File: config.mk
export PLATFORM = asap7
export DESIGN_NAME = gcd_scheduler
export DESIGN_NICKNAME = d
export VERILOG_FILES = /design/src/rtl/gcd_pkg.sv /design/src/rtl/gcd_rr_arbiter.sv /design/src/rtl/gcd_scheduler.sv
export SDC_FILE = /design/constraint.sdc
export NUM_CORES = 1
export LEC_CHECK = 0
export ABC_AREA = 1
export BUFFER_PORTS_ARGS = -buffer_cell BUFx3_ASAP7_75t_R
export CAP_MARGIN = 20
export CORE_MARGIN = 1
export CORE_UTILIZATION = 40
export CORNER = BC
export CTS_BUF_LIST = BUFx4_ASAP7_75t_R BUFx8_ASAP7_75t_R
export CTS_CLUSTER_DIAMETER = 15
export CTS_CLUSTER_SIZE = 16
export DETAILED_ROUTE_END_ITERATION = 7
export MAX_ROUTING_LAYER = M5
export PLACE_DENSITY = 0.65
export REMOVE_ABC_BUFFERS = 1
export SLEW_MARGIN = 30
export SYNTH_ARGS = -nofsm -noshare
export SYNTH_HDL_FRONTEND = slang
export SYNTH_SLANG_ARGS = --single-unit
File: constraint.sdc
# times in ps, capacitances in fF
create_clock -name clk -period 332 [get_ports clk]
set_input_delay 16.6 -clock clk [delete_from_list [all_inputs] [get_ports clk]]
set_output_delay 16.6 -clock clk [all_outputs]
set_load 5 [all_outputs]
File: src/rtl/gcd_pkg.sv
// Shared FSM state encoding and default sizing for the gcd engine scheduler.
package gcd_pkg;

    typedef enum logic [2:0] {
        IDLE,
        START,
        LOAD_A,
        LOAD_B,
        WAIT,
        RESP
    } state_t;

    localparam int SIZE_DEF = 8;
    localparam int NREQ_DEF = 4;
    localparam int TMO_DEF  = 255;

endpackage

File: src/rtl/gcd_rr_arbiter.sv
// Combinational round-robin arbiter: grants the first requester at or after ptr, wrapping.
module gcd_rr_arbiter
    import gcd_pkg::*;
#(
    parameter int NREQ = NREQ_DEF,
    parameter int IDW  = 2
) (
    input  logic [NREQ-1:0] req,
    input  logic [IDW-1:0]  ptr,
    output logic [NREQ-1:0] grant,
    output logic [IDW-1:0]  grant_idx
);

    logic found;

    always_comb begin
        grant     = '0;
        grant_idx = '0;
        found     = 1'b0;
        // First pass covers ptr..NREQ-1, second pass wraps to 0..ptr-1.
        for (int unsigned i = 0; i < NREQ; i++) begin
            if (!found && req[i] && (i >= 32'(ptr))) begin
                grant[i]  = 1'b1;
                grant_idx = IDW'(i);
                found     = 1'b1;
            end
        end
        for (int unsigned i = 0; i < NREQ; i++) begin
            if (!found && req[i]) begin
                grant[i]  = 1'b1;
                grant_idx = IDW'(i);
                found     = 1'b1;
            end
        end
    end

endmodule

File: src/rtl/gcd_scheduler.sv
// Shares one serial-load gcd engine among NREQ requesters with round-robin arbitration.
// Optional WAIT timeout enabled by defining GCD_SCHED_TIMEOUT_EN.
module gcd_scheduler
    import gcd_pkg::*;
#(
    parameter int SIZE = SIZE_DEF,
    parameter int NREQ = NREQ_DEF,
    parameter int IDW  = 2,
    parameter int TMO  = TMO_DEF
) (
    input  logic                 clk,
    input  logic                 reset,
    input  logic [NREQ-1:0]      req_valid,
    output logic [NREQ-1:0]      req_ready,
    input  logic [NREQ*SIZE-1:0] req_a,
    input  logic [NREQ*SIZE-1:0] req_b,
    output logic                 rsp_valid,
    input  logic                 rsp_ready,
    output logic [SIZE-1:0]      rsp_data,
    output logic [IDW-1:0]       rsp_id,
    output logic                 rsp_err,
    output logic                 gcd_start,
    output logic                 gcd_reset,
    output logic [SIZE-1:0]      gcd_data_in,
    input  logic [SIZE-1:0]      gcd_data_out,
    input  logic                 gcd_done
);

    if (NREQ < 2 || NREQ > 8 || IDW < $clog2(NREQ) || TMO < 1) begin : g_bad_cfg
        $error("gcd_scheduler: unsupported NREQ/IDW/TMO combination");
    end

    state_t          state, state_nxt;
    logic [IDW-1:0]  rr_ptr;
    logic [NREQ-1:0] grant;
    logic [IDW-1:0]  grant_idx;
    logic [SIZE-1:0] sel_a, sel_b;
    logic [SIZE-1:0] op_a, op_b;
    logic            done_q;
    logic            done_edge;
    logic            tmo_hit;
    logic            bypass;

    gcd_rr_arbiter #(
        .NREQ (NREQ),
        .IDW  (IDW)
    ) u_arb (
        .req       (req_valid),
        .ptr       (rr_ptr),
        .grant     (grant),
        .grant_idx (grant_idx)
    );

    assign done_edge = gcd_done & ~done_q;
    assign bypass    = (sel_a == '0) || (sel_b == '0);

    always_comb begin
        sel_a = '0;
        sel_b = '0;
        for (int unsigned i = 0; i < NREQ; i++) begin
            if (grant[i]) begin
                sel_a = sel_a | req_a[i*SIZE +: SIZE];
                sel_b = sel_b | req_b[i*SIZE +: SIZE];
            end
        end
    end

`ifdef GCD_SCHED_TIMEOUT_EN
    localparam int CNT_W = ($clog2(TMO + 1) > 8) ? $clog2(TMO + 1) : 8;
    logic [CNT_W-1:0] tmo_cnt;

    always_ff @(posedge clk or negedge reset) begin
        if (!reset) begin
            tmo_cnt <= '0;
        end else if (state == WAIT) begin
            tmo_cnt <= tmo_cnt + 1'b1;
        end else begin
            tmo_cnt <= '0;
        end
    end

    assign tmo_hit = (state == WAIT) && !done_edge && (tmo_cnt == CNT_W'(TMO - 1));
`else
    assign tmo_hit = 1'b0;
`endif

    always_ff @(posedge clk or negedge reset) begin
        if (!reset) begin
            state <= IDLE;
        end else begin
            state <= state_nxt;
        end
    end

    always_comb begin
        state_nxt = state;
        req_ready = '0;
        gcd_start = 1'b0;
        rsp_valid = 1'b0;
        case (state)
            IDLE: begin
                if (|req_valid) begin
                    req_ready = grant;
                    state_nxt = bypass ? RESP : START;
                end
            end
            START: begin
                gcd_start = 1'b1;
                state_nxt = LOAD_A;
            end
            LOAD_A: state_nxt = LOAD_B;
            LOAD_B: state_nxt = WAIT;
            WAIT: begin
                if (done_edge || tmo_hit) state_nxt = RESP;
            end
            RESP: begin
                rsp_valid = 1'b1;
                if (rsp_ready) state_nxt = IDLE;
            end
            default: state_nxt = IDLE;
        endcase
    end

    always_ff @(posedge clk or negedge reset) begin
        if (!reset) begin
            rr_ptr      <= '0;
            op_a        <= '0;
            op_b        <= '0;
            rsp_data    <= '0;
            rsp_id      <= '0;
            rsp_err     <= 1'b0;
            gcd_data_in <= '0;
            gcd_reset   <= 1'b1;
            done_q      <= 1'b0;
        end else begin
            done_q    <= gcd_done;
            gcd_reset <= tmo_hit;
            case (state)
                IDLE: begin
                    if (|req_valid) begin
                        op_a    <= sel_a;
                        op_b    <= sel_b;
                        rsp_id  <= grant_idx;
                        rsp_err <= 1'b0;
                        if (sel_a == '0) begin
                            rsp_data <= sel_b;
                        end else if (sel_b == '0) begin
                            rsp_data <= sel_a;
                        end
                    end
                end
                // Loaded one cycle early so the bus shows A during LOAD_A and B during LOAD_B.
                START:  gcd_data_in <= op_a;
                LOAD_A: gcd_data_in <= op_b;
                WAIT: begin
                    if (done_edge) begin
                        rsp_data <= gcd_data_out;
                    end else if (tmo_hit) begin
                        rsp_data <= '0;
                        rsp_err  <= 1'b1;
                    end
                end
                RESP: begin
                    if (rsp_ready) begin
                        rr_ptr <= (rsp_id == IDW'(NREQ - 1)) ? '0 : rsp_id + 1'b1;
                    end
                end
                default: ;
            endcase
        end
    end

endmodule

==> results by group, run 1 <==
Drt
  – M4 WL: ~83 µm
  – DR pass1 iterations: 2
  – Final wirelength: 1.019 mm
  – M2 WL: 407 µm
  – DR WL M3: 486 µm
  – DR vias: 3,510
  – Initial DRC count: 47
  – Final ANT Viol Nets: 0
  – Wirelength per Cell: 1.610 µm
  – Vias/cell: 5.545
  – Drt drc: 0

Critical path
  – FF-to-FF End: rsp_data[1]
  – Most used cell along the critical path: NOR2x1
  – CP Max Fanout: 10
  – Critical Path Sink Type: register
  – Crit start category: register
  – FF-to-FF Start: rr_ptr[0]
  – Worst path arrival time: 333 ps
  – Reg-to-reg slack, setup: about 28 ps
  – Slowest CP cell: DFFASRHQNx1
  – Worst-path cell chain: NAND2x2, AOI21x1, NOR2x1, AND2x2, INVx1, OAI21x1, NOR3x1, NAND2x1, NOR2x1, NAND2x1, AOI21x1, NAND2x2, NOR2x1, NOR2x1
  – Req. time, crit path: around 360 ps
  – WS Path Type: reg -> reg
  – Reg2reg path depth: 14
  – Worst path max stage delay: roughly 55 ps

Clock network
  – Worst-Skew Late Latency: 43 ps
  – H-tree depth: 2
  – CTS Buffer Depth: 2
  – Clk sinks: 41
  – Setup bufs post-CTS: 0
  – Cts bufs inserted: 5
  – CTS tree: done
  – CTS clk-pin slew, worst paths: approximately 19 ps
  – Root buffer cell: BUFx4

Synthesis
  – Syn Area/Cell: 0.1159 µm²
  – Primary FF master, synth: DFFASRHQNx1
  – Share of Yosys cell area claimed by the top area cell type: 34.12%
  – Unique masters post-synth: 23
  – Flops & latches, synth: 41
  – Mapped Area: 45.55 µm²
  – Sequential fraction of the synthesis area: 34.12%
  – Syn. warnings: 1
  – Count leader, synth: INVx1
  – Largest cells by area after synthesis: DFFASRHQNx1, NOR2x1, NAND2x1
  – Async S/R FF share, synth: 100.0%
  – Syn Inst Count: 393
  – Post-synth top cells: INVx1, NOR2x1, NAND2x1
  – Synth area leader: DFFASRHQNx1

Worst hold path
  – Hold path depth: 5
  – HP Start: gcd_data_out[1]
  – Hold endpoint: rsp_data[1]
  – Hold crit path type: in -> reg

Die
  – CORE AREA: between 100 and 150 µm²
  – Placement Rows: 39
  – Die H: 12.67 µm
  – Die width: around 13 µm
  – Starting Density: 40.66%
  – Die footprint: between 150 and 200 µm²
  – Io pins: 106

Finish
  – Share of post-route cells with drive strength above 1: roughly 28%
  – Final instance area: 60.16 µm²
  – Ant diodes: 0
  – P&R area growth vs syn: 32.07%
  – Final core occ: a little over half
  – Post-route insts no fill: about 630
  – Nets: 634
  – Fill cells: 657

STA
  – Fin crit period: 304.4 ps
  – Fmax: 3285 MHz
  – Setup TNS: 0 ps
  – Worst-Margin Slew: between 100 and 150 ps
  – Final hold vios: 0
  – Clock Skews: 2.988 ps
  – Final Max Tran Viols: 0
  – Final setup vio count: 0
  – Fin Hold WS: around 2.7 ps
  – Max-slew headroom: 63.07%
  – Final Cycle Share: about nine tenths
  – Final worst setup slack: 27.61 ps
  – RSZ-0062 raised after global routing: no

Placed design
  – Final HPWL DP: 850.8 µm
  – Placed cell count: 611
  – Worst slack, placed: 33.15 ps
  – IO buf count: 104
  – Gpl congestion: 0.6059
  – Area after DPL: 58.22 µm²

Pwr
  – Total power: 1.424 mW
  – Pwr/cell area: between 20,000 and 25,000 nW/µm²
  – Pleak: 30.42 nW
  – Worst VDD drop: 8.982 mV

Outcome
  – Status: finished clean

GRT
  – Total gr overflow: 0
  – First-pass GRT wire length: 1.679 mm
  – Number of global-route vias before repair: 3,514
  – GRT Overall Usage: 10.50%
  – Largest net degree at the start of global routing: 29

Run
  – Max-Cap Viols: 0
[power by group]
group	leakage, nW	internal (mW)	switching, mW
registers	4.70	0.301	0.0563
logic	25.0	0.375	0.566
clock network	0.718	0.0641	0.0616
[layer usage]
| layer | track usage (%) | vias up | share of wire [%] |
|---|---|---|---|
| M1 | - | 1481 | - |
| M2 | 17.99 | 1801 | 40 |
| M3 | 15.87 | 180 | 48 |
| M4 | 2.969 | 48 | 8.1 |
| M5 | 2.662 | 0 | 4.1 |
| M6 | - | 0 | 0 |
| M7 | - | - | 0 |
[layout make-up]
class,instances,area [µm²],share of cell area [%]
multi-input combinational,253,25.03,41.61
sequential,41,15.54,25.84
timing repair buffer,125,10.79,17.94
inverter,85,3.718,6.180
tap,78,2.274,3.781
tie,43,1.881,3.127
clock buffer,7,0.8602,1.430
clock inverter,1,0.05832,0.09695
[critical path: cells and delay by family, from the launching register on]
family	cells	cell delay, ps
and+or+nand+nor	10	159
DFF	1	55
AOI/OAI and AO/OA	3	45
buffers and inverters	1	27
[sequential cells by signal (all words and copies together) (netlist names)]
register,count
state,3
gcd_reset,1
done_q,1
op_b,8
gcd_data_in,8
rsp_id,2
rsp_data,8
rr_ptr,2
op_a,8
[how the worst max path moves through the flow]
| stage | slack [ps] | from | endpoint | cells past startpoint |
|---|---|---|---|---|
| after CTS | 29 | rr_ptr[0] | rsp_data[1] | 14 |
| after detailed placement | 33 | rr_ptr[0] | rsp_data[1] | 14 |
| after global routing | 13 | rr_ptr[0] | rsp_data[1] | 14 |
| after global placement | 35 | rr_ptr[0] | rsp_data[1] | 14 |
| final | 28 | rr_ptr[0] | rsp_data[1] | 14 |
| after floorplan | 19 | rr_ptr[0] | rsp_data[0] | 14 |
[cells in the final DEF, fill, tap and decap left out]
| cell | instances |
|---|---|
| OA22x2 | 1 |
| NAND2x1 | 45 |
| INVx1 | 85 |
| NOR2x2 | 1 |
| OAI21x1 | 27 |
| NAND3x1 | 1 |
| INVx2 | 1 |
| NAND2x2 | 2 |
| BUFx4 | 5 |
| OAI22x1 | 8 |
| OR4x1 | 2 |
| TIELOx1 | 2 |
| BUFx6f | 1 |
| DFFASRHQNx1 | 41 |
| AND2x2 | 14 |
| TIEHIx1 | 41 |
| BUFx2 | 14 |
| NOR2x1 | 82 |
| BUFx8 | 2 |
| BUFx3 | 110 |
| AO221x1 | 2 |
| AO21x1 | 29 |
| AND3x1 | 7 |
| OA21x2 | 3 |
| NOR3x1 | 6 |
| AOI21x1 | 22 |
| XOR2x2 | 1 |
[logic make-up (layout without fill, tap and decap cells)]
| kind of cell | Yosys count | after routing | share of synthesized area (%) |
|---|---|---|---|
| buffers and inverters | 97 | 218 | 10.72 |
| other | 2 | 43 | 0.1921 |
| XOR/XNOR | 1 | 1 | 0.3521 |
| AO/OA/AOI/OAI | 92 | 92 | 22.31 |
| flip-flops | 41 | 41 | 34.12 |
| AND/OR/NAND/NOR | 160 | 160 | 32.30 |
[timing repair]
action / 4_1_cts / 5_1_grt
gates resized for setup: 0 / 0
hold buffers: 13 / 1
endpoints found under the hold margin: 48 / 1
No activity file was read; power rests on OpenSTA's default activity.
==> inputs of run 2 (changes only) <==
ABC_AREA = 0   (was 1)
PLACE_DENSITY = 0.66   (was 0.65)
==> run 2 against run 1 <==
Against the previous run:
- largest cell class unchanged
- combinational power increased by 2%
- global-route usage increased by 1.8 points
- power increased by 3.7%
==> results by group, run 2 <==
Synthesis
  – Simple-gate portion of the synthesized area: 20.74% (-12 points)
  – Syn Area/Cell: 0.1353 µm² (+17%)
  – Flops & latches, synth: 41 (unchanged)
  – Syn. warnings: 1 (unchanged)
  – Post-synthesis compound-gate area fraction: 32.91% (+11 points)
  – Share of Yosys cell area claimed by the top area cell type: 37.29% (+3.2 points)
  – Sequential fraction of the synthesis area: 37.29% (+3.2 points)
  – Largest family of logic cells by synthesized area: compound AO/OA/AOI/OAI gates
  – Post-synth top cells: DFFASRHQNx1, OA21x2, NAND2x1
  – Async S/R FF share, synth: 100.0% (unchanged)
  – Largest cells by area after synthesis: DFFASRHQNx1, OA21x2, NAND2x1
  – Adder and majority gate portion of the synthesized area: 0% (unchanged)
  – Unique masters post-synth: 34 (+48%)
  – Xor/xnor share of the synthesized area: 0.3847% (+0.033 points)
  – Synth area leader: DFFASRHQNx1
  – Mapped Area: 41.68 µm² (-8.5%)
  – Count leader, synth: DFFASRHQNx1
  – Primary FF master, synth: DFFASRHQNx1
  – Syn Inst Count: 308 (-22%)

STA
  – Fin Hold WS: 0.9656 ps (-1.767 ps)
  – Max-slew headroom: 70.30% (+7.2 points)
  – Final setup vio count: 0 (unchanged)
  – Final worst setup slack: 9.156 ps (-18.45 ps)
  – Fin crit period: 322.8 ps (+18.45 ps)
  – Fmax: 3097 MHz (-5.7%)
  – Setup TNS: 0 ps (unchanged)
  – RSZ-0062 raised after global routing: no
  – Final Max Tran Viols: 0 (unchanged)
  – Clock Skews: 2.638 ps (-0.3497 ps)
  – Final Cycle Share: 97.24% (+5.6 points)
  – Worst-Margin Slew: 95.05 ps (-23.11 ps)
  – Final hold vios: 0 (unchanged)

Finish
  – Final instance area: 54.70 µm² (-9.1%)
  – Commonest non-fill, non-tap cell in the layout: BUFx3
  – Share of post-route cells with drive strength above 1: 52.31% (+24 points)
  – Fill cells: 580 (-12%)
  – Most frequent cells in the layout: BUFx3, DFFASRHQNx1, TIEHIx1
  – Nets: 535 (-16%)
  – Ant diodes: 0 (unchanged)
  – P&R area growth vs syn: 31.24%

Critical path
  – Req. time, crit path: 362 ps (about the same)
  – CP Max Fanout: 14 (+4)
  – WS Path Type: reg -> reg
  – Crit start category: register
  – Worst path arrival time: 353 ps (+19 ps)
  – Critical Path Sink Type: register

Placed design
  – Final HPWL DP: 922.1 µm (+8.4%)
  – Area after DPL: 53.46 µm² (-8.2%)
  – Worst slack, placed: -2.544 ps (-35.69 ps)
  – IO buf count: 104 (unchanged)
  – Gpl congestion: 0.6632 (+9.5%)

Drt
  – Drt drc: 0 (unchanged)
  – Final ANT Viol Nets: 0 (unchanged)
  – DR vias: 3,617 (+3.0%)
  – Wirelength per Cell: 2.204 µm (+37%)
  – Final wirelength: 1.166 mm (+14%)
  – DR pass1 iterations: 4 (+2)
  – Initial DRC count: 74 (+57%)
  – Vias/cell: 6.837 (+23%)

GRT
  – GRT Overall Usage: 12.33% (+1.8 points)
  – First-pass GRT wire length: 1.769 mm (+5.4%)
  – Number of global-route vias before repair: 3,474 (-1.1%)
  – Largest net degree at the start of global routing: 28 (-3.4%)
  – Total gr overflow: 0 (unchanged)

Clock network
  – Cts bufs inserted: 5 (unchanged)
  – Root buffer cell: BUFx4
  – Worst-Skew Late Latency: 42 ps (about the same)
  – H-tree depth: 2 (unchanged)
  – Setup bufs post-CTS: 0 (unchanged)
  – CTS clk-pin slew, worst paths: 18 ps (about the same)
  – CTS Buffer Depth: 2 (unchanged)
  – Clk sinks: 41 (unchanged)
  – CTS tree: done

Die
  – Die H: 12.21 µm (-3.6%)
  – Die footprint: 149.0 µm² (-7.2%)
  – Io pins: 106 (unchanged)
  – CORE AREA: 101.4 µm² (-9.5%)
  – Placement Rows: 37 (-5.1%)
  – Die width: 12.21 µm (-3.6%)
  – Starting Density: 41.10% (+0.44 points)

Run
  – Max-Cap Viols: 0 (unchanged)

Pwr
  – Pwr/cell area: 27,000 nW/µm² (+14%)
  – Pleak: 29.89 nW (-1.7%)
  – Worst VDD drop: 6.977 mV (-22%)
  – Total power: 1.477 mW (+3.7%)

Outcome
  – Status: finished clean

Worst hold path
  – Hold crit path type: in -> reg
==> run 2: changes by cell type in the layout (fill, tap and decap cells not counted), sizes merged, moves of 9 or more <==
cell / delta
OAI21: -25
OR2: +12
AOI21: -19
AO222: +10
OR4: +9
OA21: +35
OA211: +13
NAND2: -18
INV: -55
NOR2: -79
==> run 2: final timing paths <==
check,from,to,slack (ps),depth (start not counted)
max in group asynchronous,reset,gcd_data_in[2],276,4
min in group asynchronous,reset,rsp_data[2],2,3
max,rr_ptr[1],rsp_data[1],9,9
min,gcd_data_out[3],rsp_data[3],1,3
max reg2reg,rr_ptr[1],rsp_data[1],9,9
min reg2reg,gcd_data_in[4],gcd_data_in[4],39,1
==> run 2: cell families (layout without fill, tap and decap cells) <==
family / Yosys count / in the layout
and+or+nand+nor: 95 / 95
DFF: 41 / 41
xor gates and xnor gates: 1 / 1
buffers and inverters: 52 / 158
AOI/OAI and AO/OA: 117 / 117
other: 2 / 43
==> run 2: worst max-delay path, stage by stage (launching register included) <==
cell and delay (ps):
DFFASRHQNx1 66, INVx1 20, AOI21x1 18, OA211x2 35, AO222x2 34, OR5x1 39, OR3x1 25, AO21x2 35
NAND2x1 15, OA21x2 17
==> run 2: cell type report <==
cell class | instances | area, µm² | area share [%]
well taps | 74 | 2.158 | 3.945
tie cells | 43 | 1.881 | 3.438
clock inverters | 2 | 0.1312 | 0.2399
inverters | 29 | 1.327 | 2.425
flip-flops and latches | 41 | 15.54 | 28.41
clock buffers | 5 | 0.5103 | 0.9328
repair buffers | 122 | 10.61 | 19.40
multi-input cells | 213 | 22.54 | 41.20
==> run 2: power breakdown <==
part,total (mW),switching (mW),internal [mW]
logic,0.956,0.466,0.490
clock network,0.102,0.0629,0.0389
registers,0.419,0.0880,0.331
total,1.48,0.617,0.861
==> run 2: routing by layer <==
metal	global-route usage (%)	wire, µm	up-vias	share of wire, %
M7	-	0	-	0
M6	-	0	0	0
M5	2.709	50	0	4.3
M4	3.422	145	48	12
M3	17.45	520	288	45
M2	23.01	451	1924	39
M1	-	-	1357	-
==> run 2: timing repair <==
item | CTS | global route
endpoints found under the setup margin | 8 | 0
hold endpoints to repair | 44 | 1
hold buffers | 7 | 1
resized for setup | 1 | 0
==> run 2: per-stage QoR <==
step                      util [%]  cells
after floorplan                  -    326
after global placement       52.72    514
after detailed placement     52.72    514
after CTS                    53.87    528
after global routing         53.94    529
final                        53.94    529
==> inputs of run 3 (changes only) <==
--- a/config.mk
+++ b/config.mk
@@ -8,6 +8,5 @@
 export ABC_AREA = 0
 export BUFFER_PORTS_ARGS = -buffer_cell BUFx3_ASAP7_75t_R
-export CAP_MARGIN = 20
-export CORE_MARGIN = 1
+export CAP_MARGIN = 10
 export CORE_UTILIZATION = 40
 export CORNER = BC
==> constraint.sdc (replaced) <==
# times in ps, capacitances in fF
create_clock -name clk -period 332 [get_ports clk]
set_input_delay 33.2 -clock clk [delete_from_list [all_inputs] [get_ports clk]]
set_output_delay 33.2 -clock clk [all_outputs]
set_load 5 [all_outputs]
==> run 3 against run 2 <==
Against the previous run:
- sequential power hardly changed
- clock skew shrank 0.27 ps
- sequential share of layout area is 0.23 points higher
- critical path depth is the same
- largest power group unchanged
- highest routed layer unchanged
==> results by group, run 3 (synthesized netlist as in run 2, its figures left out) <==
Outcome
  – Status: finished clean

Critical path
  – Worst path arrival time: 350 ps (-3 ps)
  – Req. time, crit path: 361 ps (about the same)
  – WS Path Type: reg -> reg
  – Reg2reg path depth: 9 (unchanged)
  – CP Max Fanout: 14 (unchanged)
  – Slowest CP cell: DFFASRHQNx1
  – Critical Path Sink Type: register
  – Worst path max stage delay: 66 ps (about the same)
  – Reg-to-reg slack, setup: 11 ps (+2 ps)
  – Crit start category: register
  – Worst-path cell chain: INVx1, AOI21x1, OA211x2, AO222x2, OR5x1, OR3x1, AO21x2, NAND2x1, OA21x2

STA
  – Setup TNS: 0 ps (unchanged)
  – Fmax: 3119 MHz (+0.69%)
  – Fin crit period: 320.6 ps (-2.209 ps)
  – Final worst setup slack: 11.36 ps (+2.209 ps)
  – Final Max Tran Viols: 0 (unchanged)
  – Worst-Margin Slew: 97.94 ps (+2.890 ps)
  – Final hold vios: 0 (unchanged)
  – RSZ-0062 raised after global routing: no
  – Final setup vio count: 0 (unchanged)
  – Max-slew headroom: 69.39% (-0.90 points)
  – Clock Skews: 2.370 ps (-0.2681 ps)
  – Final Cycle Share: 96.58% (-0.67 points)

Clock network
  – Worst-Skew Late Latency: 42 ps (about the same)
  – CTS Buffer Depth: 2 (unchanged)
  – H-tree depth: 2 (unchanged)
  – Cts bufs inserted: 5 (unchanged)
  – CTS tree: done
  – CTS clk-pin slew, worst paths: 19 ps (about the same)
  – Clk sinks: 41 (unchanged)
  – Root buffer cell: BUFx4

Placed design
  – Worst slack, placed: 0.4129 ps (+2.957 ps)
  – IO buf count: 104 (unchanged)
  – Final HPWL DP: 931.4 µm (+1.0%)
  – Gpl congestion: 0.6367 (-4.0%)

Die
  – CORE AREA: 101.4 µm² (unchanged)
  – Io pins: 106 (unchanged)
  – Placement Rows: 37 (unchanged)
  – Starting Density: 41.10% (unchanged)
  – Die footprint: 149.0 µm² (unchanged)
  – Die width: 12.21 µm (unchanged)
  – Die H: 12.21 µm (unchanged)

Pwr
  – Pleak: 29.63 nW (-0.86%)
  – Pwr/cell area: 27,090 nW/µm² (+0.32%)
  – Worst VDD drop: 7.811 mV (+12%)

GRT
  – Largest net degree at the start of global routing: 42 (+50%)
  – Total gr overflow: 0 (unchanged)
  – First-pass GRT wire length: 1.755 mm (-0.79%)
  – Number of global-route vias before repair: 3,396 (-2.2%)
  – GRT Overall Usage: 12.14% (-0.18 points)

Drt
  – DR pass1 iterations: 4 (unchanged)
  – DR WL M3: 511 µm (-1.7%)
  – DR vias: 3,664 (+1.3%)
  – Final ANT Viol Nets: 0 (unchanged)
  – Drt drc: 0 (unchanged)
  – Vias/cell: 7.006 (+2.5%)
  – Initial DRC count: 93 (+26%)
  – M4 WL: 127 µm (-12%)
  – Wirelength per Cell: 2.197 µm (-0.33%)
  – Final wirelength: 1.149 mm (-1.5%)
  – M2 WL: 463 µm (+2.7%)

Finish
  – Ant diodes: 0 (unchanged)
  – Share of post-route cells with drive strength above 1: 51.67% (-0.64 points)
  – P&R area growth vs syn: 30.19%
  – Commonest non-fill, non-tap cell in the layout: BUFx3
  – Nets: 529 (-1.1%)
  – Most frequent cells in the layout: BUFx3, DFFASRHQNx1, TIEHIx1

Worst hold path
  – Hold crit path type: in -> async

Run
  – Max-Cap Viols: 0 (unchanged)
-- run 3: cell types whose count changed in the layout (fill, tap and decap cells not counted), sizes merged --
cell  delta
BUF      -6
-- run 3: what timing repair did --
item / 4_1_cts / 5_1_grt
resized for setup: 1 / 0
endpoints found under the setup margin: 8 / 0
hold buffers: 1 / 1
setup buffers: 0 / 0
endpoints found under the hold margin: 1 / 1
-- run 3: final cells by class --
| cell class | count | area (µm²) |
|---|---|---|
| Inverter | 29 | 1.327 |
| Clock inverter | 2 | 0.1312 |
| Multi-Input combinational cell | 213 | 22.54 |
| Tap cell | 74 | 2.158 |
| Timing Repair Buffer | 116 | 10.18 |
| Tie cell | 43 | 1.881 |
| Sequential cell | 41 | 15.54 |
| Clock buffer | 5 | 0.5103 |
| Fill cell | 578 | 47.15 |
-- run 3: routing by layer --
metal	GRT usage, %	part of all wire [%]	up-vias
M4	2.433	11	46
M6	-	0	0
M7	-	0	-
M3	17.59	44	293
M5	2.543	4.1	0
M2	23.13	40	1980
M1	-	-	1345
-- run 3: worst paths after layout --
kind / from / end
max: rr_ptr[1] / rsp_data[7]
max reg2reg: rr_ptr[1] / rsp_data[7]
max in group asynchronous: reset / gcd_reset
min: reset / gcd_data_in[1]
min in group clk: gcd_done / done_q
min reg2reg: gcd_data_in[1] / gcd_data_in[1]
-- run 3: power breakdown --
group	internal, mW	switching (mW)
clock	0.0389	0.0609
sequential	0.331	0.0866
combinational	0.487	0.465
total	0.857	0.613
-- run 3: per-stage QoR --
step | area (µm²) | utilization, % | hold WS (ps) | cells | power, mW
final | 54.27 | 53.51 | 0.5687 | 523 | 1.470
after global placement | 53.46 | 52.72 | 34.41 | 514 | 1.371
after floorplan | 41.28 | - | 7.408 | 326 | 1.155
after CTS | 54.19 | 53.44 | 1.017 | 522 | 1.472
after detailed placement | 53.46 | 52.72 | 34.59 | 514 | 1.373
after global routing | 54.27 | 53.51 | 3.201 | 523 | 1.519
-- run 3: worst max-delay path: cells and delay by family (launching register included) --
kind	cells	cell delay, ps
AOI/OAI and AO/OA	5	138
and+or+nand+nor	3	78
DFF	1	66
buffers and inverters	1	21
